--- config.mk ---
export PLATFORM = ihp-sg13g2
export DESIGN_NAME = htif_mailbox
export DESIGN_NICKNAME = d
export VERILOG_FILES = /design/src/rtl/htif_mailbox.sv
export SDC_FILE = /design/constraint.sdc
export NUM_CORES = 1
export LEC_CHECK = 0
export BUFFER_PORTS_ARGS = -buffer_cell sg13g2_buf_4
export CAP_MARGIN = 10
export CORE_MARGIN = 18
export CORE_UTILIZATION = 60
export DETAILED_ROUTE_END_ITERATION = 10
export PLACE_DENSITY = 0.88
export SYNTH_ARGS = -nofsm -noshare
export SYNTH_HDL_FRONTEND = slang
export SYNTH_SLANG_ARGS = --single-unit
--- constraint.sdc ---
create_clock -name clk -period 2.55 [get_ports clk]
set_clock_uncertainty 0.15 [all_clocks]
set_input_delay 0.51 -clock clk [delete_from_list [all_inputs] [get_ports clk]]
set_output_delay 0.51 -clock clk [all_outputs]
set_load 0.1 [all_outputs]
--- src/rtl/htif_mailbox.sv ---
// htif_mailbox: snoops the core's store port for tohost verdict writes and
// console bytes. Produces a sticky pass/fail verdict with a frozen cycle count
// and buffers console bytes in a FIFO that is drained over a ready/valid port.
module htif_mailbox #(
   parameter int                          ADDR_W       = 32,
   parameter int                          DATA_W       = 32,
   parameter int                          NUM_TOHOST   = 3,
   parameter logic [NUM_TOHOST*ADDR_W-1:0] TOHOST_ADDRS = {32'h8017fffc, 32'h80003000, 32'h80001000},
   parameter logic [ADDR_W-1:0]           CONSOLE_ADDR = 32'h9a100000,
   parameter int                          FIFO_DEPTH   = 16,
   parameter int                          CNT_W        = 64,
   localparam int                         LVL_W        = $clog2(FIFO_DEPTH + 1)
) (
   input  logic              clk,
   input  logic              reset,
   input  logic              data_req_i,
   input  logic              data_gnt_i,
   input  logic              data_we_i,
   input  logic [ADDR_W-1:0] data_addr_i,
   input  logic [DATA_W-1:0] data_wdata_i,
   input  logic              clear_i,
   output logic              con_valid_o,
   output logic [7:0]        con_data_o,
   input  logic              con_ready_i,
   output logic [LVL_W-1:0]  con_level_o,
   output logic              con_overflow_o,
   output logic              done_o,
   output logic              pass_o,
   output logic              fail_o,
   output logic [DATA_W-2:0] fail_code_o,
   output logic [CNT_W-1:0]  cycle_count_o
);

   localparam int PTR_W = $clog2(FIFO_DEPTH);

   typedef enum logic [1:0] {
      RUN       = 2'd0,
      DONE_PASS = 2'd1,
      DONE_FAIL = 2'd2
   } state_t;

   state_t              state_q, state_d;
   logic [DATA_W-2:0]   fail_code_q, fail_code_d;
   logic [CNT_W-1:0]    cnt_q;
   logic [7:0]          mem [FIFO_DEPTH];
   logic [PTR_W-1:0]    wr_ptr, rd_ptr;
   logic [LVL_W-1:0]    level;
   logic                overflow;

   logic store_ev;
   logic tohost_hit;
   logic con_hit;
   logic fifo_full;
   logic pop;
   logic push_ok;

   assign store_ev  = data_req_i & data_gnt_i & data_we_i;
   assign con_hit   = store_ev && (data_addr_i == CONSOLE_ADDR);
   assign fifo_full = (level == LVL_W'(FIFO_DEPTH));
   assign pop       = con_valid_o & con_ready_i;
   assign push_ok   = con_hit && (!fifo_full || pop);

   // Match the store address against every tohost entry; all entries are equivalent
   always_comb begin
      tohost_hit = 1'b0;
      for (int i = 0; i < NUM_TOHOST; i++) begin
         if (data_addr_i == TOHOST_ADDRS[i*ADDR_W +: ADDR_W]) tohost_hit = 1'b1;
      end
   end

   // Verdict next state: clear wins, otherwise only the first nonzero tohost write in RUN counts
   always_comb begin
      state_d     = state_q;
      fail_code_d = fail_code_q;
      if (clear_i) begin
         state_d     = RUN;
         fail_code_d = '0;
      end else if (state_q == RUN && store_ev && tohost_hit && data_wdata_i != '0) begin
         if (data_wdata_i == DATA_W'(1)) begin
            state_d = DONE_PASS;
         end else begin
            state_d     = DONE_FAIL;
            fail_code_d = data_wdata_i[DATA_W-1:1];
         end
      end
   end

   // Verdict state and latched fail code
   always_ff @(posedge clk) begin
      if (!reset) begin
         state_q     <= RUN;
         fail_code_q <= '0;
      end else begin
         state_q     <= state_d;
         fail_code_q <= fail_code_d;
      end
   end

   // Cycle counter runs only in RUN, so it freezes at the value including the hit edge
   always_ff @(posedge clk) begin
      if (!reset || clear_i) begin
         cnt_q <= '0;
      end else if (state_q == RUN) begin
         cnt_q <= cnt_q + CNT_W'(1);
      end
   end

   // Console FIFO storage and pointers; a full FIFO still accepts a push when a pop frees a slot
   always_ff @(posedge clk) begin
      if (!reset) begin
         for (int i = 0; i < FIFO_DEPTH; i++) mem[i] <= '0;
         wr_ptr <= '0;
         rd_ptr <= '0;
         level  <= '0;
      end else begin
         if (push_ok) begin
            mem[wr_ptr] <= data_wdata_i[7:0];
            wr_ptr      <= wr_ptr + PTR_W'(1);
         end
         if (pop) rd_ptr <= rd_ptr + PTR_W'(1);
         case ({push_ok, pop})
            2'b10:   level <= level + LVL_W'(1);
            2'b01:   level <= level - LVL_W'(1);
            default: level <= level;
         endcase
      end
   end

   // Sticky overflow flag for console bytes dropped on a full FIFO
   always_ff @(posedge clk) begin
      if (!reset || clear_i) begin
         overflow <= 1'b0;
      end else if (con_hit && fifo_full && !pop) begin
         overflow <= 1'b1;
      end
   end

   assign con_valid_o    = (level != '0);
   assign con_data_o     = con_valid_o ? mem[rd_ptr] : 8'h00;
   assign con_level_o    = level;
   assign con_overflow_o = overflow;
   assign done_o         = (state_q != RUN);
   assign pass_o         = (state_q == DONE_PASS);
   assign fail_o         = (state_q == DONE_FAIL);
   assign fail_code_o    = fail_code_q;
   assign cycle_count_o  = cnt_q;

endmodule

=== Yosys cells after proc, flatten, opt, wreduce, memory -nomap -nowiden ===
Memory sizes are Yosys's and may differ from the RTL's. A register that Yosys moved wholly into a read port is not among the register bits.
Index checks and enable logic that the tools add are counted.

* Bitwise operators: 5
* Reductions and logical operators: 20
* Add/sub/neg operators: 5
* Eq/ne operators: 10
* Muxes and demuxes: 15

{| class="wikitable"
|+ Operators by type and width
! cell !! number
|-
| $eq 32x32->1 const B || 4
|-
| $add 64x1->64 const B || 1
|-
| $eq 32x1->1 const B || 1
|-
| $reduce_bool 32->1 || 1
|-
| $mux 8 || 2
|-
| $mux 4 || 3
|-
| $pmux 5 s2 || 1
|-
| $add 4x1->4 const B || 2
|-
| $mux 1 || 8
|-
| $reduce_or 8->1 || 1
|-
| $logic_and 1x1->1 || 7
|-
| $add 5x1->5 const B || 1
|-
| $eq 5x5->1 const B || 1
|-
| $reduce_bool 5->1 || 1
|-
| $sub 5x1->5 const B || 1
|-
| $eq 2x1->1 const B || 2
|-
| $eq 2x2->1 const B || 2
|-
| $reduce_bool 2->1 || 2
|-
| $and 1x1->1 || 3
|-
| $logic_not 1->1 || 3
|-
| $logic_not 2->1 || 1
|-
| $logic_or 1x1->1 || 2
|-
| $mux 2 || 1
|-
| $not 1->1 || 2
|-
| other kinds (2) || 2
|}

* Bits in registers: 111
* RAM bits: 128
* Memories kept: 1

{| class="wikitable"
|+ Memory list
! memory !! words !! width !! rd ports !! clocked after memory_dff !! write ports !! line !! RTL
|-
| mem || 16 || 8 || 1 || 1 || 16 || 45 || <nowiki>logic [7:0] mem [FIFO_DEPTH];</nowiki>
|}

=== Logic depth before layout (Yosys ltp) ===
Gate-level depths: netlist of the first run.

* Depth in word-level cells: 9
* Mapped depth: 9
* Depth with buffers taken out: 7

=== Worst setup path after synthesis of the first run ===
Ideal clock, no wire load.

* Path kind: register to output
* Start point: reg with a tool-made name
* End point: out con_data_o[0]
* Required time: 1.890 ns
* Stages on the path, launching flop included: 7
* Path buffers: 2
* Setup slack: -0.013 ns
* Arrival time: 1.903 ns
* Cell sequence: dfrbpq_1 buf_1 buf_1 mux4_1 nor2b_1 a21oi_1 a221oi_1

{| class="wikitable"
|+ RTL lines
! what !! line !! RTL
|-
| end: declaration || 23 || <nowiki>output logic [7:0] con_data_o,</nowiki>
|}

==> results of run 1 <==
report_power, final:
group	total, W	switching, W	internal, W
Clock	0.00323	0.00110	0.00214
Combinational	0.000793	0.000460	0.000332
Sequential	0.00528	0.0000525	0.00523
worst register-to-register path: cells and delay by family (launching register included):
| family | cells | stage delay [ns] |
|---|---|---|
| buffers and inverters | 3 | 0.49 |
| AOI/OAI and AO/OA | 1 | 0.07 |
| and+or+nand+nor | 4 | 0.90 |
| DFF | 1 | 0.25 |
worst max-delay path by stage:
| stage | from | to | slack, ns | cells past startpoint |
|---|---|---|---|---|
| after detailed placement | data_addr_i[0] | mem[1][7] | 0.27 | 10 |
| after floorplan | register | con_data_o[0] | 0.09 | 4 |
| after CTS | register | con_data_o[6] | 0.13 | 6 |
| final | register | con_data_o[6] | 0.15 | 6 |
| after global routing | register | con_data_o[5] | 0.07 | 5 |
| after global placement | data_addr_i[0] | mem[15][3] | 0.34 | 10 |
state kept, by name, summed over array words and instances, names as in the netlist, named ones only:
| signal | cells |
|---|---|
| con_overflow_o | 1 |
| state_q | 2 |
| cycle_count_o | 64 |
| fail_code_o | 31 |
| mem | 128 |
| con_level_o | 5 |
| wr_ptr | 4 |
| rd_ptr | 4 |
synthesized netlist by cell type, drive strengths merged:
| master | instances |
|---|---|
| dfrbpq | 243 |
| a21o | 1 |
| inv | 25 |
| mux2 | 8 |
| tiehi | 1 |
| xor2 | 37 |
| o21ai | 102 |
| or2 | 3 |
| a221oi | 3 |
| nand3b | 2 |
| nand4 | 32 |
| nor2 | 93 |
| a22oi | 1 |
| or3 | 6 |
| nor3 | 18 |
| a21oi | 75 |
| nor2b | 10 |
| nand3 | 31 |
| nand2b | 70 |
| xnor2 | 29 |
| and3 | 6 |
| and2 | 16 |
| nand2 | 283 |
| nor4 | 41 |
| mux4 | 37 |
| buf | 101 |
| and4 | 6 |
layer usage:
metal   wire, um  vias up  global-route usage, %  share of wire [%]
Metal5         9        -                      0              0.019
Metal1         -     5328                      -                  -
Metal3     18500      341                   16.3                 39
Metal4      2280        4                  0.677                4.9
Metal2     26000     4769                   30.4                 56
cell type report:
type	count	area, um^2	share of cell area [%]
repair buffers	320	3740	12.9
inverters	25	142	0.490
flip-flops and latches	243	11900	41.2
multi-input cells	910	9610	33.3
clock buffers	42	1710	5.92
tie cells	243	1760	6.11
cell families after synthesis:
logic type | count (synthesis) | synth area share, %
flip-flops | 243 | 52.5
XOR/XNOR | 66 | 4.23
buffers and inverters | 126 | 5.07
AO/OA/AOI/OAI | 182 | 7.38
other | 1 | 0.0320
multiplexers | 45 | 6.86
AND/OR/NAND/NOR | 617 | 23.9
stage by stage:
| stage | cells | total power, W | hold slack, ns | instance area [um^2] | setup WS, ns |
|---|---|---|---|---|---|
| global route | 1783 | 0.00952 | 0.153 | 28900 | 0.0709 |
| global placement | 1741 | 0.00609 | 0.131 | 27200 | 0.344 |
| detailed placement | 1741 | 0.00611 | 0.136 | 27200 | 0.267 |
| floorplan | 1522 | 0.00589 | 0.122 | 24400 | 0.0861 |
| finish | 1783 | 0.00931 | 0.145 | 28900 | 0.154 |
| CTS | 1783 | 0.00933 | 0.145 | 28900 | 0.131 |
==> results_dict.tcl, run 1 <==
set metrics [dict create \
    hold_depth 2 \
    p_per_area_mw_per_mm2 322 \
    finalCritPeriodShare_pct 94.0 \
    grt_max_degree 9 \
    ir_drop_v 0.00539 \
    relSlewSlack_pct 80.4 \
    crit_path_start_kind "register" \
    timing.fmax_mhz 417 \
    grt_pass1_wl_mm 72.1 \
    worstPathMaxFanout 8 \
    start_util_pct 60.6 \
    final_common_cell "nand2_1" \
    wire_per_inst_um 26.2 \
    slew_viol_final 0 \
    crit_type "register to output pin" \
    grt_pass1_vias 10400 \
    rsz0062_at_grt "false" \
    die_w_um 230 \
    setup_viol 0 \
    post-route-util_pct 77.2 \
    drc 0 \
    synth_cells 1280 \
    synth.distinct_cells 37 \
    hold_path_class "register to register" \
    yosysSeqAreaShare_pct 52.5 \
    numPortBuffers 183 \
    final.setup.tns_ns 0 \
    antenna_found_initial 0 \
    most-common-layout-cells "274 x nand2_1, 243 x dfrbpq_1, 243 x tiehi" \
    io_pins 184 \
    yosys.area.top_type_share_pct 52.5 \
    grt-ovfl-total 0 \
    syn_avg_cell_area_um2 17.7 \
    area_growth_pct 27.3 \
    min_from "mem[8][0]" \
    rr_startpoint "con_level_o[1]" \
    gp_congestion 0.554 \
    period_needed_ns 2.40 \
    synth.largest_area_cell "dfrbpq_1" \
    cap_violations 0 \
    worstPathArrival_ns 1.74 \
    critPathCaptureType "output pin" \
    required_ns 1.89 \
    slowest_stage "dfrbpq_1" \
    path_clk_slew_ns 0.02 \
    clockBufferDepth 3 \
    hold_buffers 0 \
    cts_tree "built" \
    synth_area_mm2 0.0227 \
    row_count 51 \
    n_tap_cell 0 \
    cts_root_buf "buf_8" \
    grtUsageTotal_pct 11.4 \
    drv_fanout 0 \
    p_leak_nw 741 \
    first_iter_violations 660 \
    diodes 0 \
    worst_pin_slew_ns 0.492 \
    min_delay_worst_endpoint "mem[8][0]" \
    r2r_end "mem[4][3]" \
    routed_via_density 5.86 \
    coreArea_mm2 0.0374 \
    insertion_delay_ns 0.29 \
    clock-sinks 243 \
    die_y_um 230 \
    crit_path_cell_trace "buf_1 > mux4_1 > nor2b_1 > a21oi_1 > a221oi_1 > buf_4" \
    fin_nets 1854 \
    ant_nets 0 \
    firstDrtPassIters 5 \
    crit_family "buffers and inverters" \
    place_hpwl_mm 36.2 \
    synth.top_cells.by_area "dfrbpq_1 53%, nand2_1 8.8%, mux4_1 6.2%" \
    worstRegToRegCells 8 \
    hold_viol_final 0 \
    drive_gt1_share_pct 15.3 \
    die-area_mm2 0.0531 \
    status "complete, no violations" \
    cts_resized 0 \
    vias 10400 \
    cts_buffers 40 \
    yosys_warnings 1 \
    regToRegSetupSlack_ns 0.56 \
    crit_buf_inv 2 \
    post-cts-setup-buffer-count 0 \
    wl_mm 46.8 \
    htreeDepth 3 \
    fillCellCount 1457 \
    critPathMaxStageDelay_ns 0.34 \
    ys_ff_latch 243 \
]
(Power assumes the default switching activity.)
==> run 2: changes to the inputs <==
==> constraint.sdc (replaced) <==
create_clock -name clk -period 2.55 [get_ports clk]
set_clock_uncertainty 0.15 [all_clocks]
set_input_delay 0.1275 -clock clk [delete_from_list [all_inputs] [get_ports clk]]
set_output_delay 0.1275 -clock clk [all_outputs]
set_load 0.1 [all_outputs]
==> run 2 against run 1 <==
Hold slack got worse by 0.091 ns. Clock power barely moved. Via count rose by 1.9%. Flip-flop and latch count did not move. Sequential power barely moved. Setup slack improved by 0.24 ns. First-iteration DRC count rose by 3.2%. Core utilization rose by 1.2 points. Critical endpoint is now cycle_count_o[60].
==> results_dict.tcl, run 2 (synthesis gave the netlist of run 1 again) <==
set metrics [dict create \
    status "complete, no violations" \
    hold_viol_final 0 \
    wl_metal3_mm 18.2 \
    insertion_delay_ns 0.29 \
    post-cts-setup-buffer-count 0 \
    grt_max_degree 9 \
    slowest_stage "nor4_2" \
    cts_buffers 40 \
    fin_nets 1880 \
    ant_nets 0 \
    grt_pass1_vias 10600 \
    die_w_um 230 \
    worstPathMaxFanout 8 \
    critPathCaptureType "register" \
    place_hpwl_mm 36.6 \
    final.setup.tns_ns 0 \
    clockBufferDepth 3 \
    fin_ws_ns 0.390 \
    slew_viol_final 0 \
    die-area_mm2 0.0531 \
    most-common-layout-cells "274 x nand2_1, 243 x dfrbpq_1, 243 x tiehi" \
    metal4WireLength_mm 2.50 \
    p_switching_w 0.00163 \
    post-place-ws_ns 0.447 \
    gp_congestion 0.559 \
    clock-sinks 243 \
    start_util_pct 60.6 \
    period_needed_ns 2.16 \
    holdWs_ns 0.0542 \
    crit_type "register to register" \
    io_pins 184 \
    final_common_cell "nand2_1" \
    p_per_area_mw_per_mm2 319 \
    fillCellCount 1451 \
    p_leak_nw 719 \
    p_sw_share_pct 17.5 \
    htreeDepth 3 \
    coreArea_mm2 0.0374 \
    seqPwrFrac_pct 56.4 \
    hold_path_class "primary input to register" \
    relSlewSlack_pct 81.9 \
    finalCritPeriodShare_pct 84.7 \
    worstPathArrival_ns 2.18 \
    required_ns 2.57 \
    setup_viol 0 \
    routed_via_density 5.88 \
    diodes 0 \
    wl_mm 48.1 \
    comb_power_share_pct 9.0 \
    wire_per_inst_um 26.6 \
    drv_fanout 0 \
    cts_root_buf "buf_8" \
    crit_path_cell_trace "nand4_1 > nor4_2 > and3_2 > buf_1 > buf_1 > nand4_1 > xor2_1 > nor2_1" \
    rsz0062_at_grt "false" \
    cts_tree "built" \
    grtUsageTotal_pct 11.8 \
    firstDrtPassIters 5 \
    p_int_w 0.00772 \
    path_clk_slew_ns 0.03 \
    first_iter_violations 681 \
    cap_violations 0 \
    clockPowerShare_pct 34.6 \
    numPortBuffers 183 \
    row_count 51 \
    cts_resized 0 \
    critPathMaxStageDelay_ns 0.37 \
    worst_pin_slew_ns 0.454 \
    dpl-instance-area_mm2 0.0270 \
    drc 0 \
    crit_path_start_kind "register" \
    antenna_found_initial 0 \
    timing.fmax_mhz 463 \
    grt_pass1_wl_mm 74.1 \
    vias 10600 \
    grt-ovfl-total 0 \
    fin_area_mm2 0.0293 \
    largest_register_ffs 128 \
    ir_drop_v 0.00803 \
    n_tap_cell 0 \
    drive_gt1_share_pct 14.8 \
    top_register "mem" \
    die_y_um 230 \
    area_growth_pct 29.3 \
    metal2Wirelength_mm 27.4 \
]
==> run 2: worst max-delay path: cells and delay by family, from the launching register on <==
family / cells / cell delay, ns
flops: 1 / 0.22
xor+xnor: 1 / 0.14
buf+inv: 2 / 0.36
simple gates: 5 / 1.17
==> run 2: power by group through the flow <==
stage	sequential (W)	clock, W	combinational [W]
global placement	0.00532	0	0.000777
detailed placement	0.00532	0	0.000790
floorplan	0.00538	0	0.000513
finish	0.00528	0.00324	0.000840
CTS	0.00528	0.00325	0.000828
global route	0.00528	0.00339	0.000893
==> run 2: final cells by class <==
type	count	area [um^2]	share of cell area (%)
sequential	243	11900	40.6
multi-input combinational	910	9610	32.8
timing repair buffer	346	4180	14.3
tie	243	1760	6.02
clock buffer	42	1710	5.83
inverter	25	142	0.483
==> run 2: worst paths after layout <==
| path | startpoint | end | slack (ns) | cells past startpoint |
|---|---|---|---|---|
| worst max register to register | cycle_count_o[4] | cycle_count_o[60] | 0.39 | 8 |
| worst min register to register | mem[4][4] | mem[4][4] | 0.14 | 2 |
| worst max-delay path | cycle_count_o[4] | cycle_count_o[60] | 0.39 | 8 |
| worst min-delay path | reset | mem[10][0] | 0.05 | 4 |
==> run 2: per-layer routing <==
layer / track usage [%] / part of all wire [%]
Metal3: 16.2 / 38
Metal5: 0 / 0.019
Metal4: 0.446 / 5.2
Metal2: 32.6 / 57
==> run 2: stage by stage <==
stage	total power, W	utilization, %	std cells
after CTS	0.00936	78.4	1809
final	0.00936	78.4	1809
after detailed placement	0.00611	72.2	1731
after global placement	0.00609	72.2	1731
after global routing	0.00957	78.4	1809
after floorplan	0.00589	-	1522
==> run 2: what timing repair did <==
action,4_1_cts,5_1_grt
hold buffers,36,0
hold endpoints to repair,55,0
setup endpoints to repair,0,0
==> run 3: changes to the inputs <==
- CORE_UTILIZATION: 60 -> 52
- PLACE_DENSITY: 0.88 -> 0.81
- clock period: 2.55 -> 1.9 ns (I/O delays scaled with it)
==> run 3 against run 2 <==
Sequential power is 34% higher. Sequential share of layout area down 0.51 points. Non-clock buffer count rose by 23. Routed wire length is 1.1% lower. Flip-flop and latch count is the same. Via count decreased by 1.5%. Clock power up 35%. Register-to-register slack worse by 0.31 ns. Final cell count is 1.3% higher. Design area increased by 1.5%. Hold slack better by 0.084 ns.
==> results_dict.tcl, run 3 (synthesis gave the netlist of run 1 again) <==
set metrics [dict create \
    cts_buffers 40 \
    worstPathArrival_ns 1.84 \
    first_iter_violations 695 \
    htreeDepth 3 \
    dp_cells 1750 \
    coreArea_mm2 0.0433 \
    diodes 0 \
    crit_path_start_kind "primary input" \
    n_tap_cell 0 \
    grt_pass1_wl_mm 75.1 \
    crit_type "primary input to register" \
    dpl-instance-area_mm2 0.0274 \
    io_pins 184 \
    grtUsageTotal_pct 10.4 \
    critPathCaptureType "register" \
    clockPowerShare_pct 34.6 \
    p_switching_w 0.00220 \
    gp_congestion 0.617 \
    worst_pin_slew_ns 0.417 \
    start_util_pct 52.3 \
    relSlewSlack_pct 83.4 \
    wl_mm 47.6 \
    critPathLaunch "data_addr_i[25]" \
    fillCellCount 1925 \
    wl_metal3_mm 20.2 \
    status "complete, no violations" \
    top_register "mem" \
    multi_input_area_mm2 0.00963 \
    wire_per_inst_um 26.0 \
    metal2Wirelength_mm 26.0 \
    setup_viol 0 \
    row_count 55 \
    p_int_w 0.0104 \
    largest_register_ffs 128 \
    numPortBuffers 183 \
    cts_tree "built" \
    drc 0 \
    metal4WireLength_mm 1.39 \
    firstDrtPassIters 5 \
    p_leak_nw 1060 \
    required_ns 1.92 \
    fin_nets 1903 \
    vias 10500 \
    die_w_um 245 \
    p_sw_share_pct 17.4 \
    place_hpwl_mm 35.8 \
    final_common_cell "nand2_1" \
    drv_fanout 0 \
    regToRegSetupSlack_ns 0.08 \
    grt_pass1_vias 10800 \
    path_clk_slew_ns 0.02 \
    timing.fmax_mhz 548 \
    hold_viol_final 0 \
    final_cells 1832 \
    comb_power_share_pct 9.0 \
    routed_via_density 5.72 \
    slew_viol_final 0 \
    ant_nets 0 \
    clockBufferDepth 3 \
    grt-ovfl-total 0 \
    p_per_area_mw_per_mm2 423 \
    drive_gt1_share_pct 17.5 \
    ir_drop_v 0.00887 \
    worstRegToRegCells 7 \
    area_growth_pct 31.2 \
    layout.area.seq_mm2 0.0119 \
    hold_path_class "register to register" \
    p_total_w 0.0126 \
    finalCritPeriodShare_pct 96.0 \
    die_y_um 245 \
    fin_area_mm2 0.0297 \
    clock-sinks 243 \
    crit_end "state_q[0]" \
    r2r_end "cycle_count_o[49]" \
    rr_startpoint "cycle_count_o[20]" \
    top_layer "Metal5" \
    cts_root_buf "buf_8" \
    cap_violations 0 \
    worstPathMaxFanout 2 \
    holdWs_ns 0.139 \
    seqPwrFrac_pct 56.4 \
    rsz0062_at_grt "false" \
    antenna_found_initial 0 \
    grt_max_degree 9 \
    most-common-layout-cells "274 x nand2_1, 243 x tiehi, 229 x dfrbpq_1" \
    insertion_delay_ns 0.29 \
    die-area_mm2 0.0599 \
    period_needed_ns 1.82 \
]
==> run 3: cell type report <==
class	instances	share of cell area (%)
clock buffers	42	5.75
inverters	25	0.476
multi-input cells	910	32.4
flip-flops and latches	243	40.1
tie cells	243	5.93
repair buffers	369	15.4
==> run 3: routing by layer <==
layer	vias up	GRT usage, %
Metal2	4811	26.8
Metal5	-	0
Metal1	5423	-
Metal3	234	15.7
Metal4	4	0.310
==> run 3: worst min-delay path by stage <==
stage                                start               to  depth (start not counted)
after floorplan           data_wdata_i[11]  fail_code_o[10]                          2
after global placement     data_wdata_i[2]        mem[0][2]                          3
after detailed placement  data_wdata_i[20]  fail_code_o[19]                          3
after CTS                  data_addr_i[20]       state_q[0]                          5
after global routing       data_addr_i[20]       state_q[0]                          5
final                            mem[5][0]        mem[5][0]                          2
==> run 3: power groups by stage <==
stage / clock network [W] / logic [W] / registers, W
after floorplan: 0 / 0.000699 / 0.00722
after CTS: 0.00438 / 0.00113 / 0.00709
after global placement: 0 / 0.00106 / 0.00715
after detailed placement: 0 / 0.00108 / 0.00715
after global routing: 0.00456 / 0.00121 / 0.00710
final: 0.00436 / 0.00114 / 0.00709
==> run 3: critical path, cell delays in order <==
cell           delay (ns)
dlygate4sd3_1        0.37
buf_4                0.08
nor3_1               0.12
dlygate4sd3_1        0.41
nand4_1              0.10
dlygate4sd3_1        0.42
o21ai_1              0.13
and2_1               0.11
==> run 3: what timing repair did <==
item	4_1_cts	5_1_grt
pin swaps	0	1
hold endpoints to repair	87	0
hold buffers	38	0
setup endpoints to repair	8	12
setup buffers	0	2
resized for setup	4	5
==> run 3: stage by stage <==
stage | TNS [ns] | util, % | worst slack, ns
finish | 0 | 68.7 | 0.0756
floorplan | 0 | - | 0.00864
global placement | 0 | 63.2 | 0.158
detailed placement | 0 | 63.2 | 0.0987
CTS | -0.0491 | 68.6 | -0.0182
global route | 0 | 68.7 | 0.0106
